[config.mk]
export PLATFORM = asap7
export DESIGN_NAME = count_display_driver
export DESIGN_NICKNAME = d
export VERILOG_FILES = /design/src/rtl/display_pkg.sv /design/src/rtl/bin2bcd_seq.sv /design/src/rtl/count_display_driver.sv
export SDC_FILE = /design/constraint.sdc
export NUM_CORES = 1
export LEC_CHECK = 0
export BUFFER_PORTS_ARGS = -buffer_cell BUFx2_ASAP7_75t_R
export CORE_MARGIN = 2
export CORE_UTILIZATION = 65
export CORNER = WC
export CTS_CLUSTER_DIAMETER = 50
export DETAILED_ROUTE_END_ITERATION = 8
export GPL_ROUTABILITY_DRIVEN = 0
export MAX_ROUTING_LAYER = M5
export PLACE_DENSITY_LB_ADDON = 0.3
export RECOVER_POWER = 50
export SLEW_MARGIN = 20
export SYNTH_ARGS = -nofsm -noshare
export SYNTH_HDL_FRONTEND = slang
export SYNTH_SLANG_ARGS = --single-unit
[constraint.sdc]
# times in ps, capacitances in fF
create_clock -name clk -period 1340 [get_ports clk]
set_input_delay 134 -clock clk [delete_from_list [all_inputs] [get_ports clk]]
set_output_delay 134 -clock clk [all_outputs]
set_load 3 [all_outputs]
[src/rtl/display_pkg.sv]
// Shared types and constants for the count display driver: conversion states,
// segment patterns and digit slot indices.
package display_pkg;

  typedef enum logic [1:0] {
    IDLE,
    SHIFT,
    LOAD
  } conv_state_t;

  // Active-high gfedcba patterns for decimal digits 0..9
  localparam logic [6:0] SEG_PATTERN [10] = '{
    7'h3F, 7'h06, 7'h5B, 7'h4F, 7'h66,
    7'h6D, 7'h7D, 7'h07, 7'h7F, 7'h6F
  };

  localparam logic [1:0] UNITS    = 2'd0;
  localparam logic [1:0] TENS     = 2'd1;
  localparam logic [1:0] HUNDREDS = 2'd2;

  // Non-decimal nibbles never reach here in practice; they render as all-off.
  function automatic logic [6:0] seg_of(input logic [3:0] d);
    return (d <= 4'd9) ? SEG_PATTERN[d] : 7'h00;
  endfunction

endpackage

[src/rtl/bin2bcd_seq.sv]
// Sequential 8-bit binary to 3-digit BCD converter (double dabble, one bit per
// clock). busy covers SHIFT and LOAD; done marks the cycle the result is final.
module bin2bcd_seq
  import display_pkg::*;
(
  input  logic        clk,
  input  logic        rst_n,
  input  logic        start,
  input  logic [7:0]  bin,
  output logic        busy,
  output logic        done,
  output logic [11:0] bcd
);

  conv_state_t state_reg, state_next;
  logic [19:0] shift_reg, shift_next;
  logic [2:0]  bit_cnt_reg, bit_cnt_next;
  logic [19:0] adjusted;

  assign adjusted[7:0] = shift_reg[7:0];

  for (genvar gi = 0; gi < 3; gi++) begin : g_adjust
    logic [3:0] nib;
    assign nib = shift_reg[8 + 4*gi +: 4];
    assign adjusted[8 + 4*gi +: 4] = (nib >= 4'd5) ? nib + 4'd3 : nib;
  end

  always_ff @(posedge clk or negedge rst_n) begin
    if (!rst_n) begin
      state_reg   <= IDLE;
      shift_reg   <= '0;
      bit_cnt_reg <= '0;
    end else begin
      state_reg   <= state_next;
      shift_reg   <= shift_next;
      bit_cnt_reg <= bit_cnt_next;
    end
  end

  always_comb begin
    state_next   = state_reg;
    shift_next   = shift_reg;
    bit_cnt_next = bit_cnt_reg;
    case (state_reg)
      IDLE: begin
        if (start) begin
          shift_next   = {12'b0, bin};
          bit_cnt_next = '0;
          state_next   = SHIFT;
        end
      end
      SHIFT: begin
        shift_next   = adjusted << 1;
        bit_cnt_next = bit_cnt_reg + 3'd1;
        if (bit_cnt_reg == 3'd7) state_next = LOAD;
      end
      LOAD:    state_next = IDLE;
      default: state_next = IDLE;
    endcase
  end

  assign busy = (state_reg != IDLE);
  assign done = (state_reg == LOAD);
  assign bcd  = shift_reg[19:8];

endmodule

[src/rtl/count_display_driver.sv]
// Shows an 8-bit count as decimal 0..255 on a 3-digit multiplexed 7-segment
// display; re-converts whenever the captured value differs from the last one.
module count_display_driver
  import display_pkg::*;
#(
  parameter int CLK_FREQ       = 25_000_000,
  parameter int SCAN_HZ        = 1000,
  parameter int BLANK_LZ       = 1,
  parameter int SEG_ACTIVE_LOW = 1,
  parameter int DIG_ACTIVE_LOW = 1
) (
  input  logic       clk,
  input  logic       rst_n,
  input  logic [7:0] value,
  output logic [6:0] seg,
  output logic       dp,
  output logic [2:0] digit_en,
  output logic       busy
);

  localparam int SCAN_DIV = CLK_FREQ / SCAN_HZ;
  localparam int PRE_W    = (SCAN_DIV > 1) ? $clog2(SCAN_DIV) : 1;
  localparam logic [PRE_W-1:0] PRE_MAX = PRE_W'(SCAN_DIV - 1);
  localparam logic [6:0] SEG_OFF = (SEG_ACTIVE_LOW != 0) ? 7'h7F : 7'h00;
  localparam logic [2:0] DIG_OFF = (DIG_ACTIVE_LOW != 0) ? 3'b111 : 3'b000;

  logic [7:0]       value_reg, last_conv_reg;
  logic [11:0]      disp_reg;
  logic [PRE_W-1:0] prescale_reg;
  logic [1:0]       scan_idx_reg;
  logic [6:0]       seg_reg, seg_next;
  logic [2:0]       dig_reg, dig_next;
  logic             conv_start, conv_busy, conv_done;
  logic [11:0]      conv_bcd;

  // Only a converter sitting in IDLE may accept a new value.
  assign conv_start = (value_reg != last_conv_reg) && !conv_busy;

  bin2bcd_seq u_bin2bcd (
    .clk   (clk),
    .rst_n (rst_n),
    .start (conv_start),
    .bin   (value_reg),
    .busy  (conv_busy),
    .done  (conv_done),
    .bcd   (conv_bcd)
  );

  always_ff @(posedge clk or negedge rst_n) begin
    if (!rst_n) begin
      value_reg     <= '0;
      last_conv_reg <= '0;
      disp_reg      <= '0;
    end else begin
      value_reg <= value;
      if (conv_start) last_conv_reg <= value_reg;
      if (conv_done)  disp_reg      <= conv_bcd;
    end
  end

  logic [2:0] slot_blank;
  logic [6:0] slot_seg [3];

  for (genvar gi = 0; gi < 3; gi++) begin : g_slot
    assign slot_seg[gi] = seg_of(disp_reg[4*gi +: 4]);
  end

  assign slot_blank[UNITS]    = 1'b0;
  assign slot_blank[TENS]     = (BLANK_LZ != 0) && (disp_reg[11:4] == 8'd0);
  assign slot_blank[HUNDREDS] = (BLANK_LZ != 0) && (disp_reg[11:8] == 4'd0);

  // Active-high slot content; polarity is applied when registering.
  always_comb begin
    seg_next = 7'h00;
    dig_next = 3'b000;
    case (scan_idx_reg)
      UNITS: begin
        seg_next = slot_seg[0];
        dig_next = 3'b001;
      end
      TENS: begin
        if (!slot_blank[TENS]) begin
          seg_next = slot_seg[1];
          dig_next = 3'b010;
        end
      end
      HUNDREDS: begin
        if (!slot_blank[HUNDREDS]) begin
          seg_next = slot_seg[2];
          dig_next = 3'b100;
        end
      end
      default: ;
    endcase
  end

  always_ff @(posedge clk or negedge rst_n) begin
    if (!rst_n) begin
      prescale_reg <= '0;
      scan_idx_reg <= UNITS;
      seg_reg      <= SEG_OFF;
      dig_reg      <= DIG_OFF;
    end else begin
      if (prescale_reg == PRE_MAX) begin
        prescale_reg <= '0;
        scan_idx_reg <= (scan_idx_reg == HUNDREDS) ? UNITS : scan_idx_reg + 2'd1;
      end else begin
        prescale_reg <= prescale_reg + 1'b1;
      end
      seg_reg <= seg_next ^ SEG_OFF;
      dig_reg <= dig_next ^ DIG_OFF;
    end
  end

  assign seg      = seg_reg;
  assign digit_en = dig_reg;
  assign dp       = (SEG_ACTIVE_LOW != 0);
  assign busy     = conv_busy;

endmodule

==> metrics.txt, run 1 <==
Slew @ Worst Pin 217 ps; count of different cell masters after synthesis 33; DRC Markers 0; vias in the first global route 3678; wl on M2 370 um; WP data arrival 480 ps; simple-gate share of the synthesized area 15.7%; crit-path max FO 21; Synth Register Bits 80; Reg2Reg Setup Slack 824 ps; FP Rows 36; outcome finished, final reports clean; CP max stage delay 183 ps; first-pass GRT wire length 1670 um; synth warn 1; Slew headroom 32.3%; Chip Height 14.0 um; WL M4 87 um; Fin. Hold Viols 0; total track usage 8.18%; max_cap viols 0; # Post-CTS Setup Buffers 0; CTS tree built; WL M3 531 um; H-Tree Depth 3; hold crit path type in -> reg; sequential fraction of the synthesis area 46.5%; final setup TNS 0 ps; RSZ-0062 raised after global routing false; WP buf/inv 1; Clock Skew 11.2 ps; Overflow after GRT 0; Critical Path Source u_bin2bcd.state_reg[1]; root buf cell BUFx2; Period minus WS final 614 ps; Die ar. 197 um2; WL/cell 1.69 um; Setup WS pre-CTS 842 ps; post-DP HPWL 755 um; share of layout cells above drive strength 1 29.0%; Post-synth ARST share 100%; pwr/cell area 3330 nW/um2; vias after detailed routing 4155; largest net degree at the start of global routing 54; xor and xnor area share after synthesis 7.37%; Crit Path Class reg -> out; Num CTS Buffers 9; ant diodes 0; Hold WS 22.7 ps; Worst Setup End Kind output port; utilization after layout 74.3%; # clock sinks 80; clock slew seen by the registers of the worst setup and hold paths 62 ps; cell count along the critical path 2; R2R cell count 4; Syn Area/Cell 0.150 um2; Final ANT Viol Nets 0; Pleak 0.619 uW; First-pass DRT Iterations 4; Top Metal Used M5; CTS hold repair buffers 0; mapped cell area 65.2 um2; CP endpoint busy; synth cell count leaders DFFASRHQNx1, INVx1, OA21x2, AO21x1, BUFx2; compound-cell area share of the yosys netlist 22.6%; period utilization 45.9%; main combinational cell family by area after synthesis compound AO/OA/AOI/OAI gates; Placed Cells 579; Clk Latency, worst-skew pair 101 ps; Worst Slack Setup Final 726 ps; Slowest-stage cell, CP DFFASRHQNx1; Port-buffer cells 20; crit start category flop; cts repair resizes 0; Initial Util 67.6%; Largest register FFs 20; Max VDD drop 0.00119 V; nets 530; Mapped Cells 435; leading area contributor after synthesis DFFASRHQNx1; CP delay by family, top flip-flops; top-area cell type share of the netlist area 46.5%; count of final setup violators 0; CP cell instances NAND2x1 -> BUFx2; most common cell in the netlist DFFASRHQNx1; drt total wl 1010 um; worst path required time 1206 ps; max-slew violations 0; Via density 6.96; non-filler cells, final 597; synth top area cells DFFASRHQNx1, OA21x2, INVx1; initial DRC count 132; RR Startpoint u_bin2bcd.state_reg[0]; clk buf depth 2; fmax 1.63 GHz; Horiz. Die Dim 14.0 um; RR Endpoint u_bin2bcd.state_reg[1]; ys flop type DFFASRHQNx1; core area 96.6 um2; Area Overhead vs Synth 9.99%; top-level port count 22; adder-cell share of the synthesized area 0.402%
==> cells by family (layout without fill, tap and decap cells) <==
group,after synthesis,in the layout
DFF,80,80
other,1,81
xor gates and xnor gates,30,30
adders and majority gates,2,2
buffers and inverters,91,101
AOI/OAI and AO/OA,121,121
and+or+nand+nor,110,110
==> per-stage QoR <==
step	power [uW]	instance area (um2)
after floorplan	202	68.7
after global placement	208	70.3
after detailed placement	211	70.3
after CTS	239	71.6
after global routing	248	71.8
final	239	71.8
==> where the power goes <==
part | switching [uW] | total, uW | leakage, uW | internal, uW
sequential | 22.9 | 95.6 | 0.185 | 72.5
clock | 19.8 | 29.1 | 0.0203 | 9.29
combinational | 47.5 | 114 | 0.414 | 66.5
total | 90.2 | 239 | 0.619 | 148
==> routing by layer <==
| layer | track usage [%] | vias up |
|---|---|---|
| M7 | - | - |
| M6 | - | 0 |
| M5 | 1.71 | 0 |
| M4 | 1.77 | 21 |
| M3 | 12.9 | 200 |
| M2 | 14.2 | 2357 |
| M1 | - | 1577 |
==> layout by cell type, fill, tap and decap left out, types with 5 or more instances in the layout <==
master,instances
TIEHIx1,81
OAI22x1,7
OR4x1,6
BUFx2,32
OR3x1,24
AO22x1,8
AO21x1,29
AO211x2,8
DFFASRHQNx1,80
INVx1,62
XNOR2x2,15
OR2x2,5
AND2x2,13
OA21x2,30
AND3x1,13
NAND2x1,27
OAI21x1,10
XOR2x2,15
NOR2x1,6
OA211x2,14
==> area by class of cell <==
cell class | count | area (um2)
inverter | 62 | 2.71
multi-input combinational | 263 | 30.0
clock buffer | 10 | 0.831
timing repair buffer | 23 | 1.68
tap | 72 | 2.10
fill | 466 | 24.8
tie | 81 | 3.54
clock inverter | 6 | 0.525
sequential | 80 | 30.3
==> worst min-delay path by stage <==
stage	from	endpoint	slack [ps]	depth (start not counted)
2_1_floorplan	u_bin2bcd.shift_reg[7]	u_bin2bcd.shift_reg[8]	80	1
3_3_place_gp	u_bin2bcd.shift_reg[7]	u_bin2bcd.shift_reg[8]	92	1
3_5_place_dp	u_bin2bcd.shift_reg[7]	u_bin2bcd.shift_reg[8]	93	1
4_1_cts	value[7]	value_reg[7]	19	1
5_1_grt	value[0]	value_reg[0]	12	1
6_report	value[1]	value_reg[1]	23	1
No activity file was read; power rests on OpenSTA's default activity.
==> run 2: changes to the inputs <==
--- a/config.mk
+++ b/config.mk
@@ -7,7 +7,7 @@
 export LEC_CHECK = 0
 export BUFFER_PORTS_ARGS = -buffer_cell BUFx2_ASAP7_75t_R
 export CORE_MARGIN = 2
-export CORE_UTILIZATION = 65
+export CORE_UTILIZATION = 62
 export CORNER = WC
 export CTS_CLUSTER_DIAMETER = 50
 export DETAILED_ROUTE_END_ITERATION = 8
==> constraint.sdc (replaced) <==
# times in ps, capacitances in fF
create_clock -name clk -period 600 [get_ports clk]
set_input_delay 60 -clock clk [delete_from_list [all_inputs] [get_ports clk]]
set_output_delay 60 -clock clk [all_outputs]
set_load 3 [all_outputs]
==> metrics.txt, run 2 (same netlist as run 1, synthesis figures left out) <==
count of final setup violators 0; end of the worst hold path value_reg[6]; sequential share of power 39.1%; CP max stage delay 125 ps; ant diodes 0; wl on M2 401 um; filler cell count 468; Slew headroom 40.7%; total chip power 539 uW; Reg2Reg Setup Slack 130 ps; utilization after layout 72.7%; Num CTS Buffers 9; Slowest-stage cell, CP DFFASRHQNx1; Area Overhead vs Synth 13.5%; vias after detailed routing 4178; Max VDD drop 0.00311 V; WL M3 557 um; clk buf depth 2; Initial Util 64.0%; WP data arrival 442 ps; worst path required time 540 ps; CP most frequent cell BUFx2; commonest non-fill, non-tap cell in the layout TIEHIx1; WHS Path Cells 4; CTS hold repair buffers 25; Horiz. Die Dim 14.3 um; FP Rows 37; max_cap viols 0; period utilization 83.7%; drt total wl 1050 um; total track usage 8.22%; R2R cell count 4; Net Sw Power 200 uW; pwr/cell area 7270 nW/um2; Die ar. 203 um2; Final ANT Viol Nets 0; fmax 1.99 GHz; WL M4 75 um; Port-buffer cells 20; nets 560; Fin. Hold Viols 0; # clock sinks 80; Largest register FFs 20; RSZ-0062 raised after global routing false; M2 global-route usage 14.0%; first-pass GRT wire length 1750 um; Chip Height 14.3 um; First-pass DRT Iterations 3; final setup TNS 0 ps; # Post-CTS Setup Buffers 0; Overflow after GRT 0; M4 GRT Util 1.61%; Clk Latency, worst-skew pair 101 ps; largest net degree at the start of global routing 53; crit start category flop; Clk pwr share 12.5%; post-DP HPWL 756 um; core area 102 um2; commonest cells after routing, fill and taps aside TIEHIx1, DFFASRHQNx1, BUFx2, INVx1, OA21x2; clock slew seen by the registers of the worst setup and hold paths 61 ps; switch share 37.1%; Worst Setup End Kind output port; outcome finished, final reports clean; GR peak layer M2; Crit Path Class reg -> out; internal power 338 uW; root buf cell BUFx2; CTS tree built; cts repair resizes 0; crit-path max FO 10; Period minus WS final 502 ps; top-level port count 22; Slew @ Worst Pin 190 ps; share of layout cells above drive strength 1 32.8%; RR Startpoint prescale_reg[0]; WL/cell 1.68 um; M3 usage 13.1%; max-slew violations 0; Logic pwr share 48.4%; hold crit path type in -> reg; CP cell instances BUFx2 -> NAND2x1 -> BUFx2; RR Endpoint prescale_reg[12]; initial DRC count 178; hold_sp value[6]; Via density 6.64; vias in the first global route 3864; DRC Markers 0; H-Tree Depth 3; Clock Skew 10.2 ps; Pleak 0.650 uW
[run 2: area by class of cell]
type	count	area (um2)	share of cell area [%]
clock buffer	12	1.11	1.50
clock inverter	4	0.321	0.433
inverter	62	2.71	3.66
multi-input combinational	263	30.0	40.6
sequential	80	30.3	40.9
tap	74	2.16	2.91
tie	81	3.54	4.78
timing repair buffer	53	3.86	5.22
[run 2: worst max-delay path by stage]
stage | start | endpoint | slack (ps)
global placement | prescale_reg[0] | prescale_reg[12] | 136
floorplan | prescale_reg[0] | prescale_reg[12] | 143
CTS | u_bin2bcd.state_reg[0] | busy | 95
detailed placement | prescale_reg[0] | prescale_reg[12] | 132
finish | u_bin2bcd.state_reg[0] | busy | 98
global route | u_bin2bcd.state_reg[0] | busy | 73
[run 2: critical path: cells and delay by family, from the launching register on]
| family | cells | cell delay, ps |
|---|---|---|
| buffers and inverters | 2 | 129 |
| AND/OR/NAND/NOR | 1 | 85 |
| flip-flops | 1 | 125 |
[run 2: per-stage QoR]
stage,std cells,hold slack (ps),area [um2],setup slack (ps)
global placement,584,66.8,70.6,136
detailed placement,584,66.9,70.6,132
finish,629,26.4,74.1,97.8
global route,629,15.4,74.1,72.5
CTS,625,18.6,73.8,94.6
floorplan,515,17.2,68.7,143
[run 2: power groups by stage]
| stage | sequential, uW | combinational (uW) | clock (uW) |
|---|---|---|---|
| after floorplan | 192 | 260 | 0 |
| after global placement | 212 | 252 | 0 |
| after detailed placement | 214 | 257 | 0 |
| after CTS | 210 | 260 | 68.1 |
| after global routing | 214 | 273 | 72.6 |
| final | 211 | 261 | 67.3 |
[run 2: routing by layer]
metal  part of all wire [%]  vias to the layer above
M6                        0                        0
M4                      7.1                       19
M3                       53                      177
M2                       38                     2345
M7                        0                        -
M1                        -                     1637
M5                      1.8                        0
==> run 3: changes to the inputs <==
==> constraint.sdc (replaced) <==
# times in ps, capacitances in fF
create_clock -name clk -period 510 [get_ports clk]
set_input_delay 51 -clock clk [delete_from_list [all_inputs] [get_ports clk]]
set_output_delay 51 -clock clk [all_outputs]
set_load 3 [all_outputs]
==> metrics.txt, run 3 (same netlist as run 1, synthesis figures left out) <==
crit start category flop; Clk pwr share 13.7%; H-Tree Depth 3; Clk Latency, worst-skew pair 101 ps; Pleak 0.664 uW; root buf cell BUFx2; crit-path max FO 12; utilization after layout 73.2%; total track usage 8.48%; Crit Path Class reg -> out; WP data arrival 426 ps; DRC Markers 0; GR peak layer M2; first-pass GRT wire length 1820 um; sequential share of power 38.3%; pwr/cell area 8660 nW/um2; M2 global-route usage 14.2%; # clock sinks 80; nets 564; Net Sw Power 237 uW; Port-buffer cells 20; CTS hold repair buffers 27; Reg2Reg Setup Slack 45 ps; switch share 36.7%; largest net degree at the start of global routing 26; total chip power 646 uW; M4 GRT Util 1.99%; outcome finished, final reports clean; ant diodes 0; fmax 2.10 GHz; clk buf depth 2; cts repair resizes 0; core area 102 um2; First-pass DRT Iterations 3; Chip Height 14.3 um; period utilization 93.6%; Horiz. Die Dim 14.3 um; vias after detailed routing 4318; FP Rows 37; max_cap viols 0; Clock Skew 10.5 ps; Slew @ Worst Pin 182 ps; max-slew violations 0; commonest cells after routing, fill and taps aside TIEHIx1, DFFASRHQNx1, BUFx2, INVx1, OA21x2; vias in the first global route 3991; # Post-CTS Setup Buffers 0; Largest register FFs 20; top-level port count 22; final setup TNS 0 ps; CTS tree built; Overflow after GRT 0; Die ar. 203 um2; hold crit path type in -> reg; Slew headroom 43.2%; post-DP HPWL 786 um; Max VDD drop 0.00385 V; clock slew seen by the registers of the worst setup and hold paths 60 ps; Fin. Hold Viols 0; WL/cell 1.71 um; filler cell count 460; internal power 408 uW; Initial Util 64.0%; drt total wl 1080 um; Area Overhead vs Synth 14.3%; M3 usage 13.6%; Final ANT Viol Nets 0; share of layout cells above drive strength 1 33.3%; count of final setup violators 0; Via density 6.82; Period minus WS final 477 ps; worst path required time 459 ps; initial DRC count 112; RSZ-0062 raised after global routing false; Num CTS Buffers 9; Worst Setup End Kind output port; Logic pwr share 48.0%; commonest non-fill, non-tap cell in the layout TIEHIx1
run 3: changes by cell type in the layout (fill, tap and decap cells not counted):
cell	before	now
BUFx2	63	66
BUFx10	1	2
BUFx8	1	2
INVx3	2	1
run 3: area by class of cell:
class / count / area (um2) / share of cell area (%)
multi-input cells: 263 / 30.0 / 40.3
flip-flops and latches: 80 / 30.3 / 40.6
inverters: 62 / 2.71 / 3.63
repair buffers: 57 / 4.16 / 5.57
clock inverters: 3 / 0.248 / 0.332
well taps: 74 / 2.16 / 2.89
clock buffers: 13 / 1.41 / 1.90
tie cells: 81 / 3.54 / 4.75
run 3: worst max-delay path: stages, from the launching register on:
cell and delay [ps]:
DFFASRHQNx1 105, BUFx2 62, NAND2x1 91, BUFx2 67
run 3: worst paths after layout:
path | start | to | cells after the start
min in group asynchronous | rst_n | u_bin2bcd.shift_reg[7] | 4
min reg2reg | u_bin2bcd.shift_reg[7] | u_bin2bcd.shift_reg[8] | 1
max | u_bin2bcd.state_reg[0] | busy | 3
max in group asynchronous | rst_n | digit_en[0] | 4
max reg2reg | prescale_reg[3] | prescale_reg[12] | 4
min | value[6] | value_reg[6] | 4
run 3: through the flow:
stage	std cells	hold WS (ps)	cell area (um2)	worst slack, ps
after floorplan	515	8.16	68.7	52.9
after global placement	588	57.8	70.9	61.6
after detailed placement	590	58.0	71.4	55.2
after CTS	633	9.00	75.0	30.5
after global routing	633	5.97	74.6	7.10
final	633	17.7	74.6	32.8
run 3: routing by layer:
layer	routed length [um]	share of wire (%)	vias to the layer above
M7	0	0	-
M6	0	0	0
M5	24	2.2	0
M4	101	9.4	31
M3	571	53	259
M2	382	35	2383
M1	-	-	1645
run 3: power by group through the flow:
| stage | Sequential (uW) | Clock, uW | Combinational [uW] |
|---|---|---|---|
| detailed placement | 251 | 0 | 305 |
| CTS | 247 | 89.6 | 309 |
| global placement | 249 | 0 | 299 |
| global route | 252 | 95.7 | 324 |
| floorplan | 225 | 0 | 305 |
| finish | 248 | 88.5 | 310 |
